--- src/rtl/uart_pkg.sv ---
`default_nettype none
// ============================================================================
//  Module      : uart_pkg
//  Description : Shared types and helpers for the 8N1 UART receive path.
//  Revision    : 1.0  initial release
// ============================================================================
package uart_pkg;

    localparam int UART_DATA_BITS = 8;

    typedef enum logic [2:0] {
        ST_IDLE  = 3'd0,
        ST_START = 3'd1,
        ST_DATA  = 3'd2,
        ST_STOP  = 3'd3,
        ST_BREAK = 3'd4
    } uart_state_e;

    // Prescaler divide ratio, floored.
    function automatic int calc_div(input int clk_hz, input int baud, input int os);
        return clk_hz / (baud * os);
    endfunction

endpackage
`default_nettype wire

--- src/rtl/uart_rx_if.sv ---
`default_nettype none
// ============================================================================
//  Module      : uart_rx_if
//  Description : Serial line input and received-byte outputs of the receiver.
//  Revision    : 1.0  initial release
// ============================================================================
interface uart_rx_if;
    import uart_pkg::*;

    logic                      RX;
    logic [UART_DATA_BITS-1:0] DATA;
    logic                      VALID;
    logic                      FRAME_ERR;
    logic                      BUSY;

    modport master (output RX, input DATA, input VALID, input FRAME_ERR, input BUSY);
    modport slave  (input RX, output DATA, output VALID, output FRAME_ERR, output BUSY);

endinterface
`default_nettype wire

--- src/rtl/uart_rx_baud_tick_gen.sv ---
`default_nettype none
// ============================================================================
//  Module      : baud_tick_gen
//  Description : Clock-enable prescaler, one tick every DIV cycles; clr holds phase.
//  Revision    : 1.0  initial release
// ============================================================================
module baud_tick_gen #(
    parameter int DIV = 325
) (
    input  logic CLK_50M,
    input  logic RST_N,
    input  logic clr,
    output logic tick
);

    localparam int                CNT_W  = (DIV > 2) ? $clog2(DIV) : 1;
    localparam logic [CNT_W-1:0]  c_LAST = CNT_W'(DIV - 1);

    logic [CNT_W-1:0] cnt_q, cnt_d;

    always_comb begin
        cnt_d = cnt_q + 1'b1;
        if (clr || (cnt_q == c_LAST)) begin
            cnt_d = '0;
        end
    end

    always_ff @(posedge CLK_50M or negedge RST_N) begin
        if (!RST_N) begin
            cnt_q <= '0;
        end else begin
            cnt_q <= cnt_d;
        end
    end

    assign tick = !clr && (cnt_q == c_LAST);

endmodule
`default_nettype wire

--- src/rtl/uart_rx.sv ---
`default_nettype none
// ============================================================================
//  Module      : uart_rx
//  Description : 8N1 UART receiver, 16x oversampled, mid-bit sampling.
//  Revision    : 1.0  initial release
// ============================================================================
module uart_rx
    import uart_pkg::*;
#(
    parameter int CLK_HZ     = 50000000,
    parameter int BAUD       = 9600,
    parameter int OVERSAMPLE = 16
) (
    input  logic       CLK_50M,
    input  logic       RST_N,
    uart_rx_if.slave   bus
);

    localparam int               DIV        = calc_div(CLK_HZ, BAUD, OVERSAMPLE);
    localparam int               SUB_W      = $clog2(OVERSAMPLE);
    localparam logic [SUB_W-1:0] c_SUB_HALF = SUB_W'(OVERSAMPLE / 2 - 1);
    localparam logic [SUB_W-1:0] c_SUB_LAST = SUB_W'(OVERSAMPLE - 1);
    localparam logic [2:0]       c_LAST_BIT = 3'(UART_DATA_BITS - 1);

    logic                      rx_meta_q, rx_s_q;
    uart_state_e               state_q, state_d;
    logic [SUB_W-1:0]          sub_q;
    logic [2:0]                bit_q;
    logic [UART_DATA_BITS-1:0] shift_q, data_q;
    logic                      valid_q, ferr_q;

    logic w_idle, w_tick, w_mid_start, w_bit_end, w_busy;

    // Synchronizer flops reset to the idle line level.
    always_ff @(posedge CLK_50M or negedge RST_N) begin
        if (!RST_N) begin
            rx_meta_q <= 1'b1;
            rx_s_q    <= 1'b1;
        end else begin
            rx_meta_q <= bus.RX;
            rx_s_q    <= rx_meta_q;
        end
    end

    assign w_idle = (state_q == ST_IDLE);

    baud_tick_gen #(.DIV(DIV)) u_tick (
        .CLK_50M (CLK_50M),
        .RST_N   (RST_N),
        .clr     (w_idle),
        .tick    (w_tick)
    );

    assign w_mid_start = (state_q == ST_START) && w_tick && (sub_q == c_SUB_HALF);
    assign w_bit_end   = w_tick && (sub_q == c_SUB_LAST);

    always_ff @(posedge CLK_50M or negedge RST_N) begin
        if (!RST_N) begin
            state_q <= ST_IDLE;
        end else begin
            state_q <= state_d;
        end
    end

    always_comb begin
        state_d = state_q;
        case (state_q)
            ST_IDLE:  if (!rx_s_q) state_d = ST_START;
            ST_START: if (w_mid_start) state_d = rx_s_q ? ST_IDLE : ST_DATA;
            ST_DATA:  if (w_bit_end && (bit_q == c_LAST_BIT)) state_d = ST_STOP;
            ST_STOP:  if (w_bit_end) state_d = rx_s_q ? ST_IDLE : ST_BREAK;
            ST_BREAK: if (rx_s_q) state_d = ST_IDLE;
            default:  state_d = ST_IDLE;
        endcase
    end

    always_ff @(posedge CLK_50M or negedge RST_N) begin
        if (!RST_N) begin
            sub_q   <= '0;
            bit_q   <= '0;
            shift_q <= '0;
            data_q  <= '0;
            valid_q <= 1'b0;
            ferr_q  <= 1'b0;
        end else begin
            valid_q <= 1'b0;
            ferr_q  <= 1'b0;
            if (w_idle || w_mid_start) begin
                sub_q <= '0;
            end else if (w_tick) begin
                sub_q <= (sub_q == c_SUB_LAST) ? '0 : sub_q + 1'b1;
            end
            if (w_idle) begin
                bit_q <= '0;
            end else if ((state_q == ST_DATA) && w_bit_end) begin
                bit_q   <= bit_q + 1'b1;
                shift_q <= {rx_s_q, shift_q[UART_DATA_BITS-1:1]};
            end
            if ((state_q == ST_STOP) && w_bit_end) begin
                if (rx_s_q) begin
                    data_q  <= shift_q;
                    valid_q <= 1'b1;
                end else begin
                    ferr_q  <= 1'b1;
                end
            end
        end
    end

    always_comb begin
        w_busy = (state_q != ST_IDLE);
    end

    assign bus.DATA      = data_q;
    assign bus.VALID     = valid_q;
    assign bus.FRAME_ERR = ferr_q;
    assign bus.BUSY      = w_busy;

endmodule
`default_nettype wire

--- src/flat_wrapper.sv ---
// flat-port wrapper written by rule: the top's interface ports become plain ports
module uart_rx_flat import uart_pkg::*;
#(
    parameter int CLK_HZ     = 50000000,
    parameter int BAUD       = 9600,
    parameter int OVERSAMPLE = 16
)
  (CLK_50M, RST_N, bus_RX, bus_DATA, bus_VALID, bus_FRAME_ERR, bus_BUSY);
  uart_rx_if bus_i ();
  input  logic CLK_50M;
  input  logic RST_N;
  input wire logic [$bits(bus_i.RX)-1:0] bus_RX;
  output wire logic [$bits(bus_i.DATA)-1:0] bus_DATA;
  output wire logic [$bits(bus_i.VALID)-1:0] bus_VALID;
  output wire logic [$bits(bus_i.FRAME_ERR)-1:0] bus_FRAME_ERR;
  output wire logic [$bits(bus_i.BUSY)-1:0] bus_BUSY;
  assign bus_i.RX = bus_RX;
  assign bus_DATA = bus_i.DATA;
  assign bus_VALID = bus_i.VALID;
  assign bus_FRAME_ERR = bus_i.FRAME_ERR;
  assign bus_BUSY = bus_i.BUSY;
  uart_rx #(.CLK_HZ(CLK_HZ), .BAUD(BAUD), .OVERSAMPLE(OVERSAMPLE)) u_core (.CLK_50M(CLK_50M), .RST_N(RST_N), .bus(bus_i));
endmodule
--- config.mk ---
export PLATFORM = ihp-sg13g2
export DESIGN_NAME = uart_rx_flat
export DESIGN_NICKNAME = d
export VERILOG_FILES = /design/src/rtl/uart_pkg.sv /design/src/rtl/uart_rx_if.sv /design/src/rtl/uart_rx_baud_tick_gen.sv /design/src/rtl/uart_rx.sv /design/src/flat_wrapper.sv
export SDC_FILE = /design/constraint.sdc
export NUM_CORES = 1
export LEC_CHECK = 0
export ABC_AREA = 1
export BUFFER_PORTS_ARGS = -buffer_cell sg13g2_buf_1
export CAP_MARGIN = 20
export CORE_MARGIN = 25
export CORE_UTILIZATION = 35
export CTS_CLUSTER_SIZE = 8
export DETAILED_ROUTE_END_ITERATION = 16
export SKIP_CTS_REPAIR_TIMING = 1
export SLEW_MARGIN = 10
export SYNTH_ARGS = -nofsm -noshare
export SYNTH_HDL_FRONTEND = slang
export SYNTH_HIERARCHICAL = 1
export SYNTH_SLANG_ARGS = --single-unit
export TNS_END_PERCENT = 10
--- constraint.sdc ---
create_clock -name CLK_50M -period 3 [get_ports CLK_50M]
set_input_delay 0.6 -clock CLK_50M [delete_from_list [all_inputs] [get_ports CLK_50M]]
set_output_delay 0.6 -clock CLK_50M [all_outputs]
set_load 0.02 [all_outputs]
* Word level (Yosys, flattened, before mapping) *
Index checks and enable logic that the tools add are counted.

word-level totals
  bits in writable memories = 0
  memories = 0
  input bits = 3
  latch bits = 0
  output and inout port bits = 11
  register bits = 39
  memory bits (read-only) = 0

cells by class
  reductions and logical operators = 17
  divide/modulo/power cells = 0
  mux-type cells = 18
  add/sub/neg operators = 3
  shift-type cells = 0
  $lt $le $gt $ge = 0
  equal/unequal tests = 13
  bitwise operators = 1
  $mul = 0

operators by type and width
  kind                   count
  $mux W3                8
  $pmux W3 S5            1
  $mux W4                3
  $add A9 B1 Y9 const B  1
  $eq A9 B9 Y1 const B   1
  $mux W9                1
  $ne A2 B1 Y1 const B   4
  $logic_and A1 B1 Y1    7
  $eq A3 B2 Y1 const B   2
  $eq A3 B3 Y1 const B   2
  $reduce_and A5 Y1      1
  $add A4 B1 Y4 const B  1
  $eq A4 B3 Y1 const B   1
  $eq A4 B4 Y1 const B   1
  $mux W1                4
  $reduce_and A2 Y1      2
  $reduce_bool A2 Y1     2
  $add A3 B1 Y3 const B  1
  $eq A3 B1 Y1 const B   1
  $logic_not A3 Y1       1
  $reduce_bool A3 Y1     1
  $logic_or A1 B1 Y1     2
  $mux W2                1
  $ne A2 B2 Y1 const B   1
  2 further kinds        2

* Depth between registers and ports, before layout *
Gate-level depths: netlist (run 1).

  word-level depth = 7
  depth in mapped cells = 13
  mapped depth without buffers = 13

* Cells and area by module *
Netlist (run 1), hierarchy kept.

modules (own cells, without submodules)
  module         instances  area each (µm²)  cells each
  uart_rx        1          2,433.1          147
  baud_tick_gen  1          763.9            46

* Worst setup path before layout (run 1) *
Ideal clock, no wire load.

  kind = reg-to-reg
  from = reg u_core.u_tick.cnt_q[0]
  to = reg u_core.state_q[2]
  buffers on the path = 0
  slack = 1,698 ps
  cell stages (with the launch flop) = 14
  required time = 2,881 ps
  period minus slack after synthesis = 1,302 ps
  arrival time = 1,183 ps
  cells stage by stage = dfrbpq_1 nor2_1 nand3_1 nor4_1 nor2b_1 inv_1 nor2_1 nand2_1 nand2_1 nand2_1 nor2_1 nand2_1 nand2_1 nand2_1

between the ends
  word-level cells in the longest chain between the ends = 6
  elaborated cells on any way between the ends = 10

ends and longest elaborated chain
  element                                 RTL line                      source
  start: declaration                      uart_rx_baud_tick_gen.sv:19   logic [CNT_W-1:0] cnt_q, cnt_d;
  start signal: assignment                uart_rx_baud_tick_gen.sv:32   cnt_q <= cnt_d;
  $eq A9 B9 Y1 *                          uart_rx_baud_tick_gen.sv:36   assign tick = !clr && (cnt_q == c_LAST);
  $logic_and A1 B1 Y1 *                   uart_rx_baud_tick_gen.sv:36
  net u_core.w_tick                       uart_rx.sv:32                 logic w_idle, w_tick, w_mid_start, w_bit_end, w_busy;
  $logic_and A1 B1 Y1 (on tied branches)  uart_rx.sv:54, uart_rx.sv:55
  $logic_and A1 B1 Y1 (on tied branches)  uart_rx.sv:54, uart_rx.sv:70
  $ne A2 B1 Y1 (no source line)           -
  $reduce_and A5 Y1 (no source line) *    -
  end signal: assignment                  uart_rx.sv:61                 state_q <= state_d;
  end: declaration                        uart_rx.sv:26                 uart_state_e state_q, state_d;

Mark *: on every way through the listed nets, which the timed path passes. The rest lies on a longest branch.
A chain may end at the register's enable or synchronous reset.

* Final worst setup path (run 1) *
  from = reg u_core.state_q[2]
  to = out bus_BUSY

between the ends
  word-level cells in the longest chain between the ends = 1

ends and longest elaborated chain
  element             RTL line            source
  $reduce_bool A3 Y1  uart_rx.sv:111      w_busy = (state_q != ST_IDLE);
  end: declaration    flat_wrapper.sv:16  output wire logic [$bits(bus_i.BUSY)-1:0] bus_BUSY;

Every way passes these cells.

==> impl_metrics.toml, run 1 <==
[setup_path]
cp-end-kind = "output port"
startpoint_type = "register"
crit_path_max_fanout = 7
required_ns = 2.40
crit_chain = "nor2_1 -> inv_1 -> nor2_2 -> inv_1 -> buf_1"
worstReg2RegStart = "u_core/u_tick/cnt_q[0]"
crit_start = "u_core/state_q[2]"
critPathKind = "register to output port"
arrival_ns = 1.01
crit_path_top_delay_cell = "dfrbpq_1"
slowest_delay_ns = 0.22
crit_path_frequent_cell = "inv_1"

[floorplan]
dieArea_sq_um = 21190
die_h_microns = 145.6
tap_cells = 0
coreArea_sq_um = 8622
io_pins = 14
std_cell_rows = 24
initial_utilization = 0.3708
dieWidth_microns = 145.6

[route]
wire_per_inst_microns = 19.84
wl_microns = 4384
vias = 1261
via_per_inst = 5.706
post-route-drc-count = 0
drt_iter0_drc = 59
dr.pass1.iters = 4
postRouteAntennaNets = 0

[sta]
rsz0062_at_grt = "no"
drv_fanout = 0
finalCritPeriodShare = 0.5366
tightest_slew_ns = 0.2341
finalSetupViolations = 0
fmax_mhz = 621.2
hold_viol_final = 0
slew_headroom = 0.9066
finClkSkew_ns = 0.003307
period_minus_slack_ns = 1.610
totalNegativeSetupSlack_ns = 0
slew_violations = 0

[clock_network]
cts_buffers = 9
cts.sinks = 39
cts.clk_slew.worst_paths_ns = 0.04
clock_path_buffers = 2
clockRootBuffer = "buf_4"
clock_latency_ns = 0.22
h-tree-depth = 3
cts_tree = "done"

[global_routing]
grt_use_total = 0.03071
grt_max_degree = 9
first_global_vias = 1274
grt_pass1_wl_microns = 7279
antenna_found_initial = 0
overflow = 0

[run_status]
status = "finished, final reports clean"

[final_layout]
nFillCells = 553
post-route-util = 0.3979
syn2layout_area_growth_pct = 7.321
postLayoutCellArea_sq_um = 3431
nets = 225
insertedDiodeCount = 0
instances_no_fill = 221
drive_above_1_share = 0.09050

[logic_synthesis]
ys_types = 21
synth.area.mux_share = 0
syn_inst = 193
synth_top_area_frac = 0.5976
yosys_most_used_dff = "dfrbpq_1"
seq_area_frac_synth = 0.5976
yosys_register_bits = 39
synth_comb_area_leader = "simple AND/OR/NAND/NOR gates"
syn_area_sq_um = 3197
yosys_warnings = 5
synth_compound_area_frac = 0.07946
synth_area_leaders = "dfrbpq_1 60%, nand2_1 7.3%, o21ai_1 5.7%, inv_1 4.8%, nor2_1 4.5%"
synth-simple-area-share = 0.2423
synth_fp_nets = 196
synth.most_common_cell = "dfrbpq_1"
synthXorXnorAreaFrac = 0.01362
yosysTopAreaCell = "dfrbpq_1"
synth_common_cells = "39 x dfrbpq_1, 32 x nand2_1, 28 x inv_1"
avgSynthCellArea_sq_um = 16.56

[placement]
dpl.cell_count = 211
gp_congestion = 0.4632
io_buffers = 13
placed_area_sq_um = 3295
dpl.hpwl_microns = 3304

[run]
cap_violations = 0

[power_and_ir_drop]
peakVddDrop_v = 0.002958
power.density_nw_per_um2 = 343.5
power.leakage_uw = 0.3325

[worst_hold_path]
hold_class = "register to register"
holdCritStartpoint = "u_core/rx_meta_q"
## layer usage
layer   wire, microns  up-vias  GRT usage
Metal4              7        0          0
Metal1              -      700          -
Metal5              0        -          0
Metal3           1884        2    0.04781
Metal2           2492      559    0.07852
## worst paths after layout
| path | depth (start not counted) | slack [ns] | to |
|---|---|---|---|
| min in group asynchronous | 1 | 0.59 | u_core/u_tick/cnt_q[8] |
| setup / recovery | 5 | 1.39 | bus_BUSY |
| max in group asynchronous | 3 | 1.85 | u_core/bus.DATA[3] |
| setup reg to reg | 9 | 1.46 | u_core/bus.DATA[6] |
| hold reg to reg | 0 | 0.20 | u_core/rx_s_q |
| hold / removal | 0 | 0.20 | u_core/rx_s_q |
## logic make-up (layout without fill, tap and decap cells)
logic type | Yosys count | count (layout)
and+or+nand+nor | 91 | 91
DFF | 39 | 39
buffers and inverters | 32 | 60
AOI/OAI and AO/OA | 28 | 28
xor gates and xnor gates | 3 | 3
## power breakdown
group / switching (uW) / total (uW) / internal, uW
Sequential: 23.0 / 782 / 759
Combinational: 119 / 174 / 55.0
Clock: 111 / 222 / 111
## final cells by class
type / count / area [sq um] / share of cell area
Inverter: 28 / 152.4 / 0.04442
Timing Repair Buffer: 22 / 159.7 / 0.04654
Multi-Input combinational cell: 122 / 1072 / 0.3125
Clock buffer: 9 / 130.6 / 0.03808
Sequential cell: 39 / 1911 / 0.5568
Clock inverter: 1 / 5.443 / 0.001586
## cell usage in the layout, fill, tap and decap left out, types with 2 or more instances in the layout
cell type,instances
nor2b_2,2
xnor2_1,3
nor3_1,9
nand2_1,32
nor3_2,2
a21oi_1,8
nor2b_1,5
o21ai_1,20
buf_1,22
inv_1,29
nand2_2,3
dfrbpq_1,39
buf_4,9
nor2_1,20
nand3_1,11
nor2_2,3
## registers in the layout, indices dropped and copies added (netlist names)
signal	flops
u_core/bit_q	3
u_core/bus.DATA	8
u_core/shift_q	8
u_core/rx_s_q	1
u_core/bus.VALID	1
u_core/sub_q	4
u_core/rx_meta_q	1
u_core/state_q	3
u_core/bus.FRAME_ERR	1
u_core/u_tick/cnt_q	9
## critical path, delay by kind of cell, from the launching register on
kind | cells | cell delay, ns
simple gates | 2 | 0.28
buf+inv | 3 | 0.29
flops | 1 | 0.22
## metrics by stage
stage | hold WS, ns | setup slack [ns] | total power, uW
final | 0.1963 | 1.390 | 1179
after global routing | 0.1989 | 1.242 | 1235
after CTS | 0.1978 | 1.379 | 1188
after detailed placement | 0.1859 | 1.464 | 965.5
after global placement | 0.1858 | 1.515 | 962.4
after floorplan | 0.1836 | 1.698 | 917.4
Power figures use the tool's default switching activity.
==> run 2, diff against run 1 <==
==> constraint.sdc (replaced) <==
create_clock -name CLK_50M -period 1.4 [get_ports CLK_50M]
set_input_delay 0.28 -clock CLK_50M [delete_from_list [all_inputs] [get_ports CLK_50M]]
set_output_delay 0.28 -clock CLK_50M [all_outputs]
set_load 0.02 [all_outputs]
==> run 2 against run 1 <==
Compared with the run above:
- first-iteration DRC count rose by 6.8%
- hold slack got worse by 0.040 ns
- register-to-register slack got worse by 1.5 ns
- largest power group unchanged
==> impl_metrics.toml, run 2 (synthesis gave the netlist of run 1 again) <==
[placement]
dpl.cell_count = 224
io_buffers = 13
gp_congestion = 0.4640
placed_area_sq_um = 3424
dpl.hpwl_microns = 3553

[route]
drt_iter0_drc = 63
postRouteAntennaNets = 0
wl_microns = 4807
metal3_length_microns = 2020
wirelength_metal2_microns = 2755
dr.pass1.iters = 4
post-route-drc-count = 0
vias = 1329
wire_per_inst_microns = 19.95
via_per_inst = 5.515
wl_metal4_microns = 30

[sta]
hold_viol_final = 0
finalSetupViolations = 0
rsz0062_at_grt = "yes"
period_minus_slack_ns = 1.397
tightest_slew_ns = 0.2181
hold_ws_ns = 0.1567
slew_violations = 0
finalCritPeriodShare = 0.9978
drv_fanout = 0
slew_headroom = 0.9130
fmax_mhz = 715.9
finClkSkew_ns = 0.006188

[floorplan]
dieArea_sq_um = 21190
coreArea_sq_um = 8622
die_h_microns = 145.6
io_pins = 14
std_cell_rows = 24
initial_utilization = 0.3708
tap_cells = 0
dieWidth_microns = 145.6

[worst_hold_path]
hold_class = "input port to register"

[setup_path]
startpoint_type = "register"
crit_chain = "nor2_2 -> nand3_1 -> nor4_2 -> nor2b_2 -> buf_2 -> nand3_1 -> nor2_2 -> buf_4 -> nand2_1 -> o21ai_1"
arrival_ns = 1.49
cp_num_buf_inv = 2
critPathTopFamily = "simple AND/OR/NAND/NOR gates"
critPathKind = "register to register"
slowest_delay_ns = 0.19
cp-end-kind = "register"
required_ns = 1.49
crit_path_top_delay_cell = "dfrbpq_2"
crit_path_max_fanout = 8

[final_layout]
syn2layout_area_growth_pct = 15.27
instances_no_fill = 241
mostFrequentLayoutCell = "dfrbpq_1"
final_cell_mix = "38 x dfrbpq_1, 30 x buf_1, 30 x nand2_1"
largest_reg_flops = 9
nets = 245
post-route-util = 0.4274
insertedDiodeCount = 0
regMostFlops = "u_core/u_tick/cnt_q"
postLayoutCellArea_sq_um = 3685
drive_above_1_share = 0.1701

[clock_network]
h-tree-depth = 3
cts.sinks = 39
clock_latency_ns = 0.23
cts.clk_slew.worst_paths_ns = 0.04
clock_path_buffers = 2
cts_buffers = 9
cts_tree = "done"
clockRootBuffer = "buf_4"

[power_and_ir_drop]
power.density_nw_per_um2 = 710.7
peakVddDrop_v = 0.005803
power_uw = 2619
power.leakage_uw = 0.3208

[run]
cap_violations = 0

[global_routing]
overflow = 0
grt_max_degree = 9
grt_pass1_wl_microns = 7624
first_global_vias = 1329
antenna_found_initial = 0
grt_use_total = 0.03272

[run_status]
status = "finished, final reports clean"
run 2: cell count changes in the layout (fill, tap and decap cells not counted), moves of 3 or more:
cell	change
buf_1	+8
buf_2	+6
buf_4	+4
nor2_1	-3
nor2_2	+3
run 2: worst paths after layout:
| check | start | endpoint | slack (ns) | depth (start not counted) |
|---|---|---|---|---|
| worst max-delay path | u_core/u_tick/cnt_q[1] | u_core/shift_q[6] | 0.003 | 10 |
| worst min-delay path | bus_RX | u_core/rx_meta_q | 0.16 | 2 |
| worst max register to register | u_core/u_tick/cnt_q[1] | u_core/shift_q[6] | 0.003 | 10 |
| worst min register to register | u_core/rx_meta_q | u_core/rx_s_q | 0.19 | 0 |
| max in group asynchronous | RST_N | u_core/shift_q[4] | 0.72 | 3 |
| min in group asynchronous | RST_N | u_core/bus.FRAME_ERR | 0.35 | 1 |
run 2: final cells by class:
type	instances	area, sq um
Fill cell	540	4937
Timing Repair Buffer	42	377.4
Clock buffer	9	130.6
Sequential cell	39	1912
Clock inverter	1	5.443
Inverter	28	154.2
Multi-Input combinational cell	122	1105
run 2: per-layer routing:
metal,up-vias,part of all wire,track usage
Metal2,579,0.57,0.08492
Metal4,0,0.0062,0
Metal5,-,0,0
Metal3,10,0.42,0.04994
Metal1,740,-,-
run 2: worst register-to-register path: stages, from the launching register on:
cell,delay [ns]
dfrbpq_2,0.19
nor2_2,0.07
nand3_1,0.10
nor4_2,0.17
nor2b_2,0.16
buf_2,0.09
nand3_1,0.12
nor2_2,0.12
buf_4,0.14
nand2_1,0.05
o21ai_1,0.05
run 2: report_power, final:
| group | internal, uW | total (uW) | switching (uW) |
|---|---|---|---|
| clock | 237 | 481 | 243 |
| sequential | 1630 | 1680 | 51.1 |
| combinational | 165 | 458 | 293 |
| total | 2030 | 2620 | 587 |
run 2: through the flow:
step / TNS, ns / setup WS, ns
after floorplan: 0 / 0.09780
after global placement: 0 / 0.02657
after detailed placement: -0.05193 / -0.01741
after CTS: -0.3208 / -0.04412
after global routing: -1.301 / -0.08769
final: 0 / 0.003075
==> run 3, diff against run 2 <==
--- a/config.mk
+++ b/config.mk
@@ -8,10 +8,13 @@
 export ABC_AREA = 1
 export BUFFER_PORTS_ARGS = -buffer_cell sg13g2_buf_1
 export CAP_MARGIN = 20
+export CELL_PAD_IN_SITES_DETAIL_PLACEMENT = 0
+export CELL_PAD_IN_SITES_GLOBAL_PLACEMENT = 2
 export CORE_MARGIN = 25
 export CORE_UTILIZATION = 35
 export CTS_CLUSTER_SIZE = 8
 export DETAILED_ROUTE_END_ITERATION = 16
+export PLACE_DENSITY_LB_ADDON = 0.1
 export SKIP_CTS_REPAIR_TIMING = 1
 export SLEW_MARGIN = 10
 export SYNTH_ARGS = -nofsm -noshare
==> run 3 against run 2 <==
Compared with the run above:
- via count is 2.9% higher
- wire length grew 5.1%
- combinational power rose by 3%
- first-iteration DRC count increased by 3.2%
- power is 0.37% higher
- die area is the same
- critical path type unchanged
- critical endpoint is now u_core/bus.DATA[0]
- highest routed layer unchanged
==> impl_metrics.toml, run 3 (synthesis gave the netlist of run 1 again) <==
[sta]
drv_fanout = 0
finalCritPeriodShare = 0.9848
hold_ws_ns = 0.1622
rsz0062_at_grt = "yes"
finClkSkew_ns = 0.006199
tightest_slew_ns = 0.2111
slew_headroom = 0.9158
totalNegativeSetupSlack_ns = 0
slew_violations = 0
hold_viol_final = 0
finalSetupViolations = 0
fmax_mhz = 725.3
period_minus_slack_ns = 1.379

[route]
via_per_inst = 5.626
postRouteAntennaNets = 0
wl_microns = 5050
dr.pass1.iters = 4
wire_per_inst_microns = 20.78
drt_iter0_drc = 65
post-route-drc-count = 0
vias = 1367

[setup_path]
required_ns = 1.49
reg2reg_depth = 9
worstReg2RegStart = "u_core/u_tick/cnt_q[1]"
crit_path_top_delay_cell = "dfrbpq_2"
crit_chain = "nor2_2 -> nand3_1 -> nor4_2 -> nor2b_2 -> inv_2 -> nor3_2 -> nand3_1 -> buf_2 -> o21ai_1"
crit_path_frequent_cell = "nand3_1"
cp-end-kind = "register"
rrSetupSlack_ns = 0.02
critPathKind = "register to register"
r2r_end = "u_core/bus.DATA[0]"
crit_path_max_fanout = 6
arrival_ns = 1.47
slowest_delay_ns = 0.19
startpoint_type = "register"

[placement]
dpl.hpwl_microns = 3861
io_buffers = 13
gp_congestion = 0.4657

[worst_hold_path]
holdCritStartpoint = "bus_RX"
min_path_cells = 2
hold_class = "input port to register"
hold_path_end = "u_core/rx_meta_q"

[global_routing]
first_global_vias = 1459
grt_max_degree = 9
grt_use_total = 0.03551
overflow = 0
antenna_found_initial = 0
grt_pass1_wl_microns = 8445

[floorplan]
dieWidth_microns = 145.6
io_pins = 14
coreArea_sq_um = 8622
die_h_microns = 145.6
dieArea_sq_um = 21190
std_cell_rows = 24
initial_utilization = 0.3708
tap_cells = 0

[final_layout]
nets = 247
drive_above_1_share = 0.1523
regMostFlops = "u_core/u_tick/cnt_q"
largest_reg_flops = 9
syn2layout_area_growth_pct = 14.98
final_cell_mix = "37 x buf_1, 36 x dfrbpq_1, 31 x nand2_1"
insertedDiodeCount = 0
mostFrequentLayoutCell = "buf_1"

[clock_network]
h-tree-depth = 3
cts_tree = "done"
cts_buffers = 9
cts.clk_slew.worst_paths_ns = 0.04
clockRootBuffer = "buf_4"
clock_latency_ns = 0.23
cts.sinks = 39
clock_path_buffers = 2

[run]
cap_violations = 0

[power_and_ir_drop]
power.leakage_uw = 0.3208
power.density_nw_per_um2 = 715.1
peakVddDrop_v = 0.009551

[run_status]
status = "finished, final reports clean"
## run 3: report_power, final
| part | internal, uW | switching, uW |
|---|---|---|
| logic | 168 | 303 |
| registers | 1630 | 42.0 |
| clock network | 237 | 244 |
## run 3: area by class of cell
cell class | count | area (sq um)
flip-flops and latches | 39 | 1916
multi-input cells | 122 | 1101
inverters | 28 | 154.2
repair buffers | 44 | 368.3
fillers | 551 | 4946
clock buffers | 9 | 130.6
clock inverters | 1 | 5.443
## run 3: metrics by stage
step           setup WS, ns  instances  power (uW)  cell area, sq um    util
6_report            0.02123        243        2629              3676  0.4263
5_1_grt             -0.1479        243        2773              3676  0.4263
4_1_cts            -0.09414        241        2620              3612  0.4190
3_5_place_dp       -0.07879        231        2136              3476  0.4032
3_3_place_gp        0.02246        231        2133              3476  0.4032
2_1_floorplan       0.09780        193        1966              3197       -
## run 3: layer usage
metal | vias to the layer above | wire length (microns) | GRT usage | share of wire
Metal1 | 745 | - | - | -
Metal2 | 616 | 2672 | 0.08406 | 0.53
Metal3 | 6 | 2369 | 0.06046 | 0.47
Metal4 | 0 | 8 | 0 | 0.0016
Metal5 | - | 0 | 0 | 0
## run 3: worst max-delay path by stage
stage                      startpoint            endpoint  slack (ns)  depth (start not counted)
2_1_floorplan  u_core/u_tick/cnt_q[0]   u_core/state_q[2]         0.1                         13
5_1_grt        u_core/u_tick/cnt_q[1]  u_core/bus.DATA[0]       -0.15                          9
3_3_place_gp   u_core/u_tick/cnt_q[1]   u_core/state_q[2]        0.02                         12
3_5_place_dp   u_core/u_tick/cnt_q[1]   u_core/state_q[2]       -0.08                         12
6_report       u_core/u_tick/cnt_q[1]  u_core/bus.DATA[0]        0.02                          9
4_1_cts        u_core/u_tick/cnt_q[1]   u_core/state_q[2]       -0.09                         11
## run 3: worst max-delay path: cells and delay by family (launching register included)
| family | cells | cell delay [ns] |
|---|---|---|
| and+or+nand+nor | 6 | 0.76 |
| AOI/OAI and AO/OA | 1 | 0.10 |
| buffers and inverters | 2 | 0.20 |
| DFF | 1 | 0.19 |
